## config.mk

```make
export PLATFORM = ihp-sg13g2
export DESIGN_NAME = muldiv_unit
export DESIGN_NICKNAME = d
export VERILOG_FILES = /design/src/rtl/muldiv_unit.sv
export SDC_FILE = /design/constraint.sdc
export NUM_CORES = 1
export LEC_CHECK = 0
export ABC_AREA = 1
export BUFFER_PORTS_ARGS = -buffer_cell sg13g2_buf_2
export CORE_ASPECT_RATIO = 0.5
export CORE_MARGIN = 20
export CORE_UTILIZATION = 50
export DETAILED_ROUTE_END_ITERATION = 10
export MAX_ROUTING_LAYER = Metal4
export PLACE_DENSITY = 0.7
export SLEW_MARGIN = 20
export SYNTH_ARGS = -nofsm -noshare
export SYNTH_HDL_FRONTEND = slang
export SYNTH_SLANG_ARGS = --single-unit
```

## constraint.sdc

```tcl
create_clock -name clk -period 3.2 [get_ports clk]
set_clock_uncertainty 0.05 [all_clocks]
set_input_delay 0.48 -clock clk [delete_from_list [all_inputs] [get_ports clk]]
set_output_delay 0.48 -clock clk [all_outputs]
set_load 0.1 [all_outputs]
```

## src/rtl/muldiv_unit.sv

```systemverilog
// rtl/muldiv_unit.sv - multi-cycle unsigned 8-bit multiply/divide unit; optional multiply early-out under MULDIV_EARLY_OUT_EN
module muldiv_unit #(
    parameter int WIDTH  = 8,
    parameter int REG_AW = 3
) (
    input  logic              clk,
    input  logic              rst_n,
    input  logic              start,
    input  logic              op,
    input  logic [WIDTH-1:0]  opa,
    input  logic [WIDTH-1:0]  opb,
    input  logic [REG_AW-1:0] dest,
    output logic              busy,
    output logic              done,
    output logic              wb_we,
    output logic [REG_AW-1:0] wb_rd,
    output logic [WIDTH-1:0]  result,
    output logic [WIDTH-1:0]  result_hi,
    output logic              div_zero
);

    localparam int CW = $clog2(WIDTH);

    typedef enum logic [1:0] {
        S_IDLE,
        S_RUN,
        S_DONE
    } state_t;

    state_t             state;
    logic               op_q;
    logic [CW-1:0]      cnt;

    // multiply datapath: multiplicand shifts left, multiplier shifts right
    logic [2*WIDTH-1:0] acc;
    logic [2*WIDTH-1:0] mcand;
    logic [WIDTH-1:0]   mplier;

    // divide datapath: dividend shifts out MSB-first into the partial remainder
    logic [WIDTH-1:0]   dvd;
    logic [WIDTH-1:0]   dvr;
    logic [WIDTH-1:0]   rem;
    logic [WIDTH-1:0]   quo;

    logic [2*WIDTH-1:0] acc_nx;
    logic [WIDTH:0]     div_trial;
    logic               div_keep;
    logic [WIDTH-1:0]   div_diff;
    logic [WIDTH-1:0]   rem_nx;
    logic [WIDTH-1:0]   quo_nx;
    logic               last_iter;
    logic               mul_finish;

    // write enable is simply the done pulse
    assign wb_we = done;

    // one shift-add / restoring-divide iteration computed from the current state
    always_comb begin
        acc_nx = acc;
        if (mplier[0]) begin
            acc_nx = acc + mcand;
        end
        // the remainder stays below the divisor, so the trial value fits in WIDTH+1 bits
        div_trial = {rem, dvd[WIDTH-1]};
        div_keep  = (div_trial >= {1'b0, dvr});
        // when kept, the true difference is below the divisor, so truncation is exact
        div_diff  = div_trial[WIDTH-1:0] - dvr;
        rem_nx    = div_keep ? div_diff : div_trial[WIDTH-1:0];
        quo_nx    = {quo[WIDTH-2:0], div_keep};
        last_iter = (cnt == CW'(WIDTH - 1));
`ifdef MULDIV_EARLY_OUT_EN
        // no multiplier bits left to consume after this iteration
        mul_finish = last_iter || (mplier[WIDTH-1:1] == '0);
`else
        mul_finish = last_iter;
`endif
    end

    // control FSM with registered status outputs and datapath registers
    always_ff @(posedge clk or negedge rst_n) begin
        if (!rst_n) begin
            state     <= S_IDLE;
            busy      <= 1'b0;
            done      <= 1'b0;
            div_zero  <= 1'b0;
            op_q      <= 1'b0;
            cnt       <= '0;
            acc       <= '0;
            mcand     <= '0;
            mplier    <= '0;
            dvd       <= '0;
            dvr       <= '0;
            rem       <= '0;
            quo       <= '0;
            wb_rd     <= '0;
            result    <= '0;
            result_hi <= '0;
        end else begin
            case (state)
                S_IDLE: begin
                    if (start) begin
                        state    <= S_RUN;
                        busy     <= 1'b1;
                        op_q     <= op;
                        wb_rd    <= dest;
                        div_zero <= 1'b0;
                        cnt      <= '0;
                        acc      <= '0;
                        mcand    <= {{WIDTH{1'b0}}, opa};
                        mplier   <= opb;
                        dvd      <= opa;
                        dvr      <= opb;
                        rem      <= '0;
                        quo      <= '0;
                    end
                end

                S_RUN: begin
                    cnt <= cnt + 1'b1;
                    if (op_q) begin
                        if (dvr == '0) begin
                            // divide by zero short-circuits after one cycle; dividend is still unshifted
                            state     <= S_DONE;
                            done      <= 1'b1;
                            div_zero  <= 1'b1;
                            result    <= '1;
                            result_hi <= dvd;
                        end else begin
                            rem <= rem_nx;
                            quo <= quo_nx;
                            dvd <= {dvd[WIDTH-2:0], 1'b0};
                            if (last_iter) begin
                                state     <= S_DONE;
                                done      <= 1'b1;
                                result    <= quo_nx;
                                result_hi <= rem_nx;
                            end
                        end
                    end else begin
                        acc    <= acc_nx;
                        mcand  <= {mcand[2*WIDTH-2:0], 1'b0};
                        mplier <= {1'b0, mplier[WIDTH-1:1]};
                        if (mul_finish) begin
                            state     <= S_DONE;
                            done      <= 1'b1;
                            result    <= acc_nx[WIDTH-1:0];
                            result_hi <= acc_nx[2*WIDTH-1:WIDTH];
                        end
                    end
                end

                S_DONE: begin
                    // start is not sampled here, so a restart needs a full idle cycle
                    state <= S_IDLE;
                    busy  <= 1'b0;
                    done  <= 1'b0;
                end

                default: begin
                    state <= S_IDLE;
                    busy  <= 1'b0;
                    done  <= 1'b0;
                end
            endcase
        end
    end

endmodule

```

==> Yosys cells after proc, flatten, opt, wreduce, memory -nomap -nowiden <==
Index checks and enable logic that the tools add are counted.
{ "totals": {"input_bits": 23, "output_inout_bits": 23, "word_cells": 87, "ff_bits": 99} }
{ "op_classes": {"addsub": 3, "eq_ne": 7, "magnitude_cmp": 1, "n_reduce_logical": 12, "bitwise_logic": 1, "mux": 47} }
{ "op_table": {"columns": ["cell", "n"], "rows": [
  ["8-bit two-way mux", 17],
  ["16-bit two-way mux", 5],
  ["16-bit one-hot mux with 2 select lines", 2],
  ["8-bit one-hot mux with 2 select lines", 3],
  ["16-bit adder", 1],
  ["7-bit two-way mux", 2],
  ["7-bit one-hot mux with 2 select lines", 1],
  ["2-bit inequality test (second input constant)", 5],
  ["9-bit by 8-bit greater-or-equal comparator with 1-bit output", 1],
  ["8-bit logical NOT", 1],
  ["2-bit two-way mux", 4],
  ["4-bit AND reduction", 2],
  ["8-bit subtractor", 1],
  ["1-bit two-way mux", 7],
  ["1-bit one-hot mux with 2 select lines", 3],
  ["3-bit one-hot mux with 2 select lines", 1],
  ["2-bit AND reduction", 3],
  ["3-bit AND reduction", 2],
  ["2-bit nonzero test", 3],
  ["2-bit one-hot mux with 2 select lines", 1],
  ["3-bit by 1-bit adder with 3-bit output (second input constant)", 1],
  ["3-bit == test (second input constant)", 1],
  ["3-bit two-way mux", 1],
  ["2-bit by 1-bit == test with 1-bit output (second input constant)", 1],
  ["2 further kinds", 2]
]} }

==> Logic depth before layout (Yosys ltp) <==
Gate-level depths: netlist of run 1.
{ "logic_depth": {"depth_word": 5, "depth_mapped": 22, "mapped_depth_nobuf": 22} }

==> Worst setup path after synthesis of run 1 <==
OpenSTA, ideal clock, no wires.
{ "synth_timing": {"path_kind": "register to register", "from": "register dvr[1]", "to": "register result_hi[4]", "setup_time_ns": 0.128, "n_path_buf": 2, "synth_period_minus_slack_ns": 1.770, "t_arrival_ns": 1.593, "path_slack_ns": 1.430, "required_ns": 3.022, "stages_incl_launch_ff": 22, "cell_sequence": "dfrbpq_1 > xnor2_1 > nand2_2 > o21ai_1 > nand2_2 > o21ai_1 > nand2_2 > o21ai_1 > nand2_2 > o21ai_1 > nand2_2 > o21ai_1 > nand2_2 > nand2_2 > nand2_2 > nand3_1 > buf_8 > buf_16 > nand3_1 > o21ai_1 > a21oi_1 > a22oi_1"} }
{ "synth_via": {"elab_chain_len": 5, "word_cells_on_any_way": 9, "classes_between": "1 x add/sub; 1 x order compare; 4 x mux; 3 x reduce/logical"} }
{ "synth_rtl": {"columns": ["element", "line", "rtl"], "rows": [
  ["from (decl)", "41", "logic [WIDTH-1:0] dvr;"],
  ["from (signal assigned)", "112", "dvr <= opb;"],
  ["8-bit subtractor or 9-bit by 8-bit greater-or-equal comparator with 1-bit output (tied branches)", "67, 65", null],
  ["8-bit two-way mux", "68", "rem_nx = div_keep ? div_diff : div_trial[WIDTH-1:0];"],
  ["8-bit two-way mux", "132", "if (last_iter) begin"],
  ["8-bit two-way mux", "121", "if (dvr == '0) begin"],
  ["8-bit two-way mux", "120", "if (op_q) begin"],
  ["to (signal assigned)", "127", "result_hi <= dvd;"],
  ["to (signal assigned)", "136", "result_hi <= rem_nx;"],
  ["to (signal assigned)", "147", "result_hi <= acc_nx[2*WIDTH-1:WIDTH];"],
  ["to (decl)", "18", "output logic [WIDTH-1:0] result_hi,"]
]} }
Parallel ways exist; a longest one is shown, timed or not. The select of a mux whose other input is x is not followed.
A chain may end at the register's enable or synchronous reset.

==> Final worst setup path of run 1 <==
{ "layout_timing": {"from": "register dvr[1]", "to": "register result_hi[0]"} }
{ "layout_via": {"elab_chain_len": 5, "word_cells_on_any_way": 8, "classes_between": "1 x order compare; 4 x mux; 3 x reduce/logical"} }
{ "layout_rtl": {"columns": ["element", "line", "rtl"], "rows": [
  ["9-bit by 8-bit greater-or-equal comparator with 1-bit output", "65", "div_keep = (div_trial >= {1'b0, dvr});"],
  ["8-bit two-way mux", "68", null],
  ["8-bit two-way mux", "132", null],
  ["8-bit two-way mux", "121", null],
  ["8-bit two-way mux", "120", null]
]} }
Parallel ways exist; a longest one is shown, timed or not. The select of a mux whose other input is x is not followed.

==> impl_metrics.json, run 1 <==
{
  "period_needed_ns": 2.24,
  "htreeDepth": 4,
  "synth_seq_cells": 99,
  "status": "finished with violations",
  "relSlewSlack_pct": 87.3,
  "cts_setup_buffers": 0,
  "final_nets": 793,
  "required_ns": 3.32,
  "mostFrequentLayoutCell": "nand2_1",
  "drive_above_1_share_pct": 10.5,
  "criticalPathCategory": "register to register",
  "core-area_um2": 18600,
  "setup_tns_ns": 0,
  "switching_share_pct": 36.8,
  "via_count": 4558,
  "setup_viol_count_final": 0,
  "antenna_found_initial": 0,
  "clk_latency_ns": 0.30,
  "dieWidth_um": 237,
  "tightest_slew_ns": 0.319,
  "clkTransAtPathRegs_ns": 0.03,
  "port_buffers": 45,
  "synth_cell_types": 28,
  "hold-worst-slack_ns": 0.237,
  "combPwrFrac_pct": 38.6,
  "setup_slack_ns": 0.956,
  "die_area_um2": 32900,
  "taps": 0,
  "drv_fanout": 1,
  "fmax_mhz": 446,
  "hold_buffers": 0,
  "seq_area_frac_synth_pct": 49.8,
  "p_seq_share_pct": 42.8,
  "max_cap_viol_count": 0,
  "viasPerCell": 5.84,
  "violations": "fanout limit",
  "dp_hpwl_mm": 14.0,
  "cts_sinks": 99,
  "avgSynthCellArea_um2": 14.3,
  "startpoint_type": "register",
  "grt-ovfl-total": 0,
  "path_max_fanout": 8,
  "cts_buffers": 17,
  "routed_wl_mm": 18.1,
  "drt_pass1_iterations": 4,
  "rsz0062_at_grt": "false",
  "rows": 25,
  "holdCritPathClass": "register to register",
  "grtUsageTotal_pct": 10.4,
  "ir_worst_vdd_mv": 10.0,
  "mappedNetlistNets": 706,
  "crit_chain": "xnor2_1 > nand2_2 > o21ai_1 > nand2_2 > o21ai_1 > nand2_2 > o21ai_1 > nand2_2 > o21ai_1 > nand2_2 > o21ai_1 > nand2_2 > nand2_2 > nand2_2 > nand3_1 > buf_1 > buf_1 > nand2_1 > xnor2_1 > nand2b_1 > a22oi_1",
  "post-route-period-util_pct": 70.1,
  "initial_core_util_pct": 52.3,
  "slowest_delay_ns": 0.22,
  "synthToLayoutAreaGrowth_pct": 13.7,
  "gp_congestion": 0.611,
  "routedWlPerCell_um": 23.2,
  "power.internal_uw": 3880,
  "final_cell_area_um2": 11100,
  "power.net_switching_uw": 2260,
  "grt_pass1_vias": 4781,
  "path_common_cell": "nand2_2",
  "n_antenna_cell": 0,
  "ioPinCount": 46,
  "leakagePower_uw": 0.537,
  "power_density_nw_per_um2": 554,
  "cts_buffer_depth": 2,
  "clkPwrFrac_pct": 18.6,
  "final_max_slew_viol_count": 0,
  "synthCells": 683,
  "crit_family": "simple AND/OR/NAND/NOR gates",
  "cp_slowest_cell": "dfrbpq_1",
  "grt_pass1_wl_mm": 29.1,
  "crit_path_end_kind": "register",
  "final_cell_mix": "nand2_1 (128), inv_1 (111), o21ai_1 (110), dfrbpq_1 (99), buf_1 (53)",
  "ctsResizeCount": 0,
  "grt_max_degree": 17,
  "detail-route-antenna-nets": 0,
  "cts_root_buf": "buf_8",
  "final_hold_viol_count": 0,
  "die_h_um": 139,
  "final_util_pct": 59.4,
  "critPathBufInv": 2,
  "cp_data_arrival_time_ns": 2.37,
  "yosys_warnings": 1,
  "cts_tree": "done",
  "synthesis.area_um2": 9750,
  "drc": 0,
  "dp_slack_ns": 1.02,
  "place_area_um2": 10300,
  "first_iter_violations": 180
}
power by group through the flow:
stage	registers (µW)	clock network (µW)	logic [µW]
after floorplan	2980	0	1470
after global placement	2630	0	2310
after detailed placement	2640	0	2340
after CTS	2630	1160	2370
after global routing	2670	1200	2630
final	2630	1140	2370
registers in the layout, indices dropped and copies added, names as in the netlist, 8 cells and up:
name,flops
result,8
result_hi,8
mplier,8
acc,16
dvr,8
rem,8
mcand,16
dvd,8
through the flow:
step           cells  power, µW
2_1_floorplan    683       4450
3_3_place_gp     751       4940
3_5_place_dp     751       4980
4_1_cts          781       6150
5_1_grt          781       6490
6_report         781       6140
kinds of logic (layout without fill, tap and decap cells):
logic type / Yosys count / in the layout / synth area share [%]
compound gates: 158 / 158 / 15.1
buf+inv: 129 / 227 / 8.40
xor+xnor: 20 / 20 / 2.98
simple gates: 269 / 269 / 22.3
flops: 99 / 99 / 49.8
mux: 8 / 8 / 1.49
final timing paths:
check                      startpoint      endpoint  slack, ns  depth (start not counted)
max                            dvr[1]  result_hi[0]       0.96                         21
min                            cnt[2]        cnt[2]       0.24                          2
max reg2reg                    dvr[1]  result_hi[0]       0.96                         21
min reg2reg                    cnt[2]        cnt[2]       0.24                          2
max in group asynchronous       rst_n        dvr[3]       1.95                          4
min in group asynchronous       rst_n        acc[5]       0.38                          1
cell type report:
cell class,count,area (µm²)
Fill cell,997,7560
Sequential cell,99,4850
Multi-Input combinational cell,455,4080
Timing Repair Buffer,98,793
Clock buffer,17,749
Inverter,99,541
Clock inverter,13,70.8
synth_stat cells, drive strengths merged:
master,n,area (µm²)
a22oi,5,54.2
nand3b,1,12.7
nor4,2,21.8
nand4,1,10.9
xnor2,13,189
and2,3,27.2
xor2,7,102
nor2b,11,99.8
o21ai,110,998
nand2,144,1100
nand2b,8,83.5
nor2,50,363
a221oi,5,72.6
mux2,8,145
buf,30,278
inv,99,541
a21oi,38,345
dfrbpq,99,4850
nand3,39,354
nor3,5,52.6
or2,5,45.4
worst reg2reg max path: stages (launching register included):
cell,delay (ns)
dfrbpq_1,0.22
xnor2_1,0.14
nand2_2,0.07
o21ai_1,0.08
nand2_2,0.07
o21ai_1,0.07
nand2_2,0.07
o21ai_1,0.07
nand2_2,0.08
o21ai_1,0.08
nand2_2,0.07
o21ai_1,0.08
nand2_2,0.08
nand2_2,0.04
nand2_2,0.05
nand3_1,0.07
buf_1,0.15
buf_1,0.19
nand2_1,0.09
xnor2_1,0.12
nand2b_1,0.10
a22oi_1,0.07
layer usage:
metal | wire (µm) | global-route usage [%] | vias to the layer above | part of all wire (%)
Metal1 | - | - | 2454 | -
Metal3 | 8540 | 13.0 | 72 | 47
Metal4 | 373 | 0.0132 | 0 | 2.1
Metal2 | 9170 | 17.5 | 2032 | 51
Metal5 | 0 | - | - | 0
Note: power is estimated with default switching activity, not from simulation.
==> run 2: changes to the inputs <==
Settings changed: PLACE_DENSITY 0.7 to 0.73.
Clock period 3.2 ns to 2 ns, I/O delays scaled along.
==> run 2 against run 1 <==
The run ends with fanout limit, setup timing unresolved; worst setup slack worse by 1.1 ns; utilization up 5.3 points; largest cell class unchanged; via count up 16%; global-route usage up 1.7 points; hold slack worse by 0.11 ns; clock-buffer cell count unchanged; routed wire length up 18%; sequential power up 61%; critical path type unchanged; critical endpoint is now result_hi[4]; register-to-register slack worse by 1.1 ns; first-iteration DRC count up 69%; non-clock buffer count up 112.
==> impl_metrics.json, run 2 (synthesis results as in run 1) <==
{
  "status": "finished with violations",
  "violations": "fanout limit, setup timing",
  "startpoint_type": "register",
  "initial_core_util_pct": 52.3,
  "wl_metal2_mm": 11.1,
  "die_h_um": 139,
  "first_iter_violations": 305,
  "place_area_um2": 10400,
  "via_count": 5270,
  "grtUsageTotal_pct": 12.2,
  "dieWidth_um": 237,
  "grt_pass1_vias": 5321,
  "period_needed_ns": 2.10,
  "die_area_um2": 32900,
  "port_buffers": 45,
  "tightest_slew_ns": 0.313,
  "relSlewSlack_pct": 87.5,
  "post-route-period-util_pct": 105,
  "ff_latch_area_um2": 4860,
  "synthToLayoutAreaGrowth_pct": 23.9,
  "cts_sinks": 99,
  "leakagePower_uw": 0.498,
  "multi_input_area_um2": 4180,
  "power_density_nw_per_um2": 880,
  "dp_hpwl_mm": 14.9,
  "max_cap_viol_count": 0,
  "clk_latency_ns": 0.30,
  "n_antenna_cell": 0,
  "drive_above_1_share_pct": 14.0,
  "required_ns": 2.12,
  "antenna_found_initial": 0,
  "htreeDepth": 4,
  "core-area_um2": 18600,
  "rows": 25,
  "rsz0062_at_grt": "true",
  "final_util_pct": 64.8,
  "dp_slack_ns": -0.0869,
  "clkTransAtPathRegs_ns": 0.03,
  "path_max_fanout": 4,
  "cp_slowest_cell": "dfrbpq_2",
  "final_hold_viol_count": 0,
  "cts_tree": "done",
  "dr_wl_metal3_mm": 9.08,
  "final_max_slew_viol_count": 0,
  "criticalPathCategory": "register to register",
  "grt_pass1_wl_mm": 34.0,
  "final_cell_area_um2": 12100,
  "gp_congestion": 0.601,
  "mostFrequentLayoutCell": "buf_1",
  "final_cell_mix": "buf_1 (153), nand2_1 (113), inv_1 (111), o21ai_1 (110), dfrbpq_1 (94)",
  "crit_chain": "nor2_2 > o21ai_1 > buf_1 > nand2_2 > nand2_2 > nand2_2 > nand3_1 > nand3_1 > nand2_2 > nand2b_2 > nand2_2 > nand3_1 > nand2_1 > nand3_1 > nand2_1 > nand3_1 > buf_1 > buf_1 > nand2b_1 > nand2_1 > o21ai_1 > nand2b_1 > a22oi_1",
  "hold_buffers": 0,
  "routedWlPerCell_um": 24.0,
  "ioPinCount": 46,
  "detail-route-antenna-nets": 0,
  "fmax_mhz": 476,
  "grt-ovfl-total": 0,
  "setup_viol_count_final": 6,
  "ir_worst_vdd_mv": 12.2,
  "routed_wl_mm": 21.4,
  "crit_path_end_kind": "register",
  "wl_metal4_mm": 1.19,
  "holdCritPathClass": "primary input to register",
  "hold-worst-slack_ns": 0.127,
  "fillers": 894,
  "slowest_delay_ns": 0.21,
  "drt_pass1_iterations": 4,
  "drc": 0,
  "cts_buffers": 17,
  "cts_buffer_depth": 2,
  "taps": 0,
  "cts_root_buf": "buf_8",
  "reg.largest.list": "acc (16), mcand (16)",
  "viasPerCell": 5.90,
  "setup_slack_ns": -0.0996,
  "final_nets": 905,
  "cp_data_arrival_time_ns": 2.22,
  "dp.cells": 765,
  "fin_cells": 893,
  "drv_fanout": 1,
  "grt_max_degree": 17,
  "routed.top_layer": "Metal4"
}
[run 2: final timing paths]
path / start / to / slack (ns) / cells past startpoint
min in group asynchronous: rst_n / done / 0.33 / 2
setup / recovery: acc[1] / result_hi[4] / -0.1 / 23
max in group asynchronous: rst_n / mcand[6] / 1.16 / 3
hold / removal: op / op_q / 0.13 / 3
hold reg to reg: busy / busy / 0.24 / 2
setup reg to reg: acc[1] / result_hi[4] / -0.1 / 23
[run 2: timing repair]
action | CTS | global route
pin swaps | 7 | 23
setup buffers | 104 | 32
cloned | 0 | 0
gates resized for setup | 8 | 32
setup endpoints to repair | 11 | 30
[run 2: final cells by class]
type	instances	share of cell area, %
timing repair buffer	210	13.8
inverter	99	4.48
multi-input combinational	455	34.7
clock buffer	17	6.21
sequential	99	40.2
clock inverter	13	0.586
[run 2: per-stage QoR]
stage	setup TNS, ns	total power [µW]
detailed placement	-0.402	8100
finish	-0.424	10600
CTS	0	10300
global placement	-0.0156	8010
global route	-3.14	11200
floorplan	0	7120
[run 2: critical path, delay by kind of cell (launching register included)]
kind / cells / cell delay (ns)
buffers and inverters: 3 / 0.27
DFF: 1 / 0.21
AOI/OAI and AO/OA: 3 / 0.25
and+or+nand+nor: 17 / 1.19
[run 2: power breakdown]
part	internal [µW]	switching (µW)	total, µW
Combinational	1530	3030	4550
Clock	1220	622	1840
Sequential	3870	359	4230
[run 2: layer usage]
layer | up-vias | GRT usage (%)
Metal4 | 0 | 0.739
Metal2 | 2395 | 21.7
Metal5 | - | -
Metal1 | 2675 | -
Metal3 | 200 | 13.7
==> run 3: changes to the inputs <==
Settings changed: TNS_END_PERCENT set to 5.
==> run 3 against run 2 <==
Largest power group unchanged; hold slack better by 0.0028 ns; global-route usage shrank 0.90 points; utilization is 2.0 points lower; first-iteration DRC count down 19%; sequential power hardly changed; sequential share of layout area grew 1.3 points; critical path depth down 2; the run still ends with fanout limit, setup timing unresolved; critical endpoint is now result_hi[0]; non-clock buffer count fell by 49; routed wire length shrank 7.3%; die area unchanged; critical path type unchanged; worst setup slack better by 0.035 ns; highest routed layer unchanged.
==> impl_metrics.json, run 3 (synthesis results as in run 1) <==
{
  "min_path_cells": 3,
  "cts_buffers": 17,
  "drive_above_1_share_pct": 14.1,
  "fillers": 935,
  "wl_metal4_um": 902,
  "cp_slowest_cell": "dfrbpq_2",
  "slowest_delay_ns": 0.19,
  "rsz0062_at_grt": "true",
  "cts_tree": "done",
  "rows": 25,
  "drc": 0,
  "crit_family": "simple AND/OR/NAND/NOR gates",
  "die_area_um2": 32900,
  "ir_worst_vdd_mv": 12.5,
  "leakagePower_uw": 0.513,
  "cts_root_buf": "buf_8",
  "dp_hpwl_mm": 14.9,
  "viasPerCell": 5.89,
  "synthToLayoutAreaGrowth_pct": 20.1,
  "max_cap_viol_count": 0,
  "combPwrFrac_pct": 41.1,
  "routedWlPerCell_um": 23.5,
  "power.internal_uw": 6440,
  "holdCritPathClass": "primary input to register",
  "grtUsageTotal_pct": 11.3,
  "ff_latch_area_um2": 4860,
  "required_ns": 2.12,
  "clkPwrFrac_pct": 17.8,
  "path_common_cell": "nand2_2",
  "die_h_um": 139,
  "switching_share_pct": 37.2,
  "wl_metal2_mm": 10.2,
  "setup_slack_ns": -0.0649,
  "routed.top_layer": "Metal4",
  "dr_wl_metal3_mm": 8.74,
  "path_max_fanout": 3,
  "drt_pass1_iterations": 4,
  "dieWidth_um": 237,
  "tightest_slew_ns": 0.284,
  "violations": "fanout limit, setup timing",
  "initial_core_util_pct": 52.3,
  "final_cell_mix": "nand2_1 (118), inv_1 (111), o21ai_1 (110), buf_1 (107), dfrbpq_1 (94)",
  "ioPinCount": 46,
  "critPathBufInv": 5,
  "startpoint": "mcand[0]",
  "power.net_switching_uw": 3810,
  "cts_buffer_depth": 2,
  "core-area_um2": 18600,
  "post-route-period-util_pct": 103,
  "first_iter_violations": 247,
  "reg.largest.list": "acc (16), mcand (16)",
  "taps": 0,
  "status": "finished with violations",
  "antenna_found_initial": 0,
  "crit_path_end_kind": "register",
  "power_density_nw_per_um2": 876,
  "startpoint_type": "register",
  "grt_max_degree": 17,
  "mostFrequentLayoutCell": "nand2_1",
  "min_from": "opb[6]",
  "via_count": 4975,
  "clk_latency_ns": 0.30,
  "rr_worst_depth": 21,
  "final_max_slew_viol_count": 0,
  "grt-ovfl-total": 0,
  "n_antenna_cell": 0,
  "detail-route-antenna-nets": 0,
  "fmax_mhz": 484,
  "gp_congestion": 0.601,
  "port_buffers": 45,
  "criticalPathCategory": "register to register",
  "final_hold_viol_count": 0,
  "period_needed_ns": 2.06,
  "dp_slack_ns": -0.0869,
  "p_seq_share_pct": 41.1,
  "crit_chain": "nand2_2 > o21ai_1 > nand2_2 > nand2_2 > nand2_2 > nand3_1 > nand3_1 > nand2_2 > nand2b_2 > nand2_2 > nand3_1 > buf_1 > buf_1 > buf_1 > buf_1 > buf_1 > nor2b_2 > nand2_2 > o21ai_1 > a221oi_1 > a22oi_1",
  "drv_fanout": 1,
  "multi_input_area_um2": 4170,
  "grt_pass1_wl_mm": 31.5,
  "relSlewSlack_pct": 88.7,
  "setup_viol_count_final": 9,
  "clkTransAtPathRegs_ns": 0.03,
  "r2r_start": "mcand[0]",
  "routed_wl_mm": 19.8,
  "htreeDepth": 4,
  "final_nets": 856,
  "crit_cells": 21,
  "power_uw": 10300,
  "cts_sinks": 99,
  "cp_data_arrival_time_ns": 2.18,
  "grt_pass1_vias": 5009
}
## run 3: cell types whose count changed in the layout (fill, tap and decap cells not counted), sizes merged
cell	before	now
buf	227	178
## run 3: worst reg2reg max path: cells and delay by family, from the launching register on
family                 cells  stage delay (ns)
buffers and inverters      5             0.34
AO/OA/AOI/OAI              4             0.57
AND/OR/NAND/NOR           12             0.79
flip-flops                 1             0.19
## run 3: metal layers
| metal | vias to the layer above | global-route usage, % |
|---|---|---|
| Metal5 | - | - |
| Metal4 | 0 | 0.330 |
| Metal3 | 152 | 13.2 |
| Metal2 | 2245 | 19.7 |
| Metal1 | 2578 | - |
## run 3: power groups by stage
stage / logic [µW] / registers [µW] / clock network, µW
4_1_cts: 4010 / 4210 / 1840
3_3_place_gp: 3800 / 4210 / 0
3_5_place_dp: 3880 / 4230 / 0
5_1_grt: 4620 / 4270 / 1920
6_report: 4220 / 4210 / 1820
2_1_floorplan: 2360 / 4770 / 0
## run 3: what timing repair did
| action | 4_1_cts | 5_1_grt |
|---|---|---|
| hold buffers | 0 | 0 |
| setup buffers | 40 | 14 |
| resized for setup | 9 | 25 |
| setup endpoints to repair | 11 | 25 |
| pin swaps | 7 | 14 |
## run 3: per-stage QoR
step	utilization, %	cell area, µm²	std cells	TNS, ns	hold WS (ns)
6_report	62.8	11700	844	-0.328	0.129
2_1_floorplan	-	9750	683	0	0.215
5_1_grt	62.8	11700	844	-2.98	0.105
3_3_place_gp	55.8	10400	765	-0.0156	0.224
3_5_place_dp	55.8	10400	765	-0.402	0.227
4_1_cts	61.9	11500	835	-0.0127	0.106
## run 3: worst paths after layout
path | end | slack, ns
worst max register to register | result_hi[0] | -0.06
min in group asynchronous | done | 0.33
worst max-delay path | result_hi[0] | -0.06
worst min-delay path | dvr[6] | 0.13
max in group asynchronous | mcand[6] | 1.18
worst min register to register | cnt[2] | 0.24
## run 3: area by class of cell
class | count | share of cell area [%]
Clock inverter | 13 | 0.605
Sequential cell | 99 | 41.5
Multi-Input combinational cell | 455 | 35.7
Inverter | 99 | 4.62
Clock buffer | 17 | 6.40
Timing Repair Buffer | 161 | 11.2
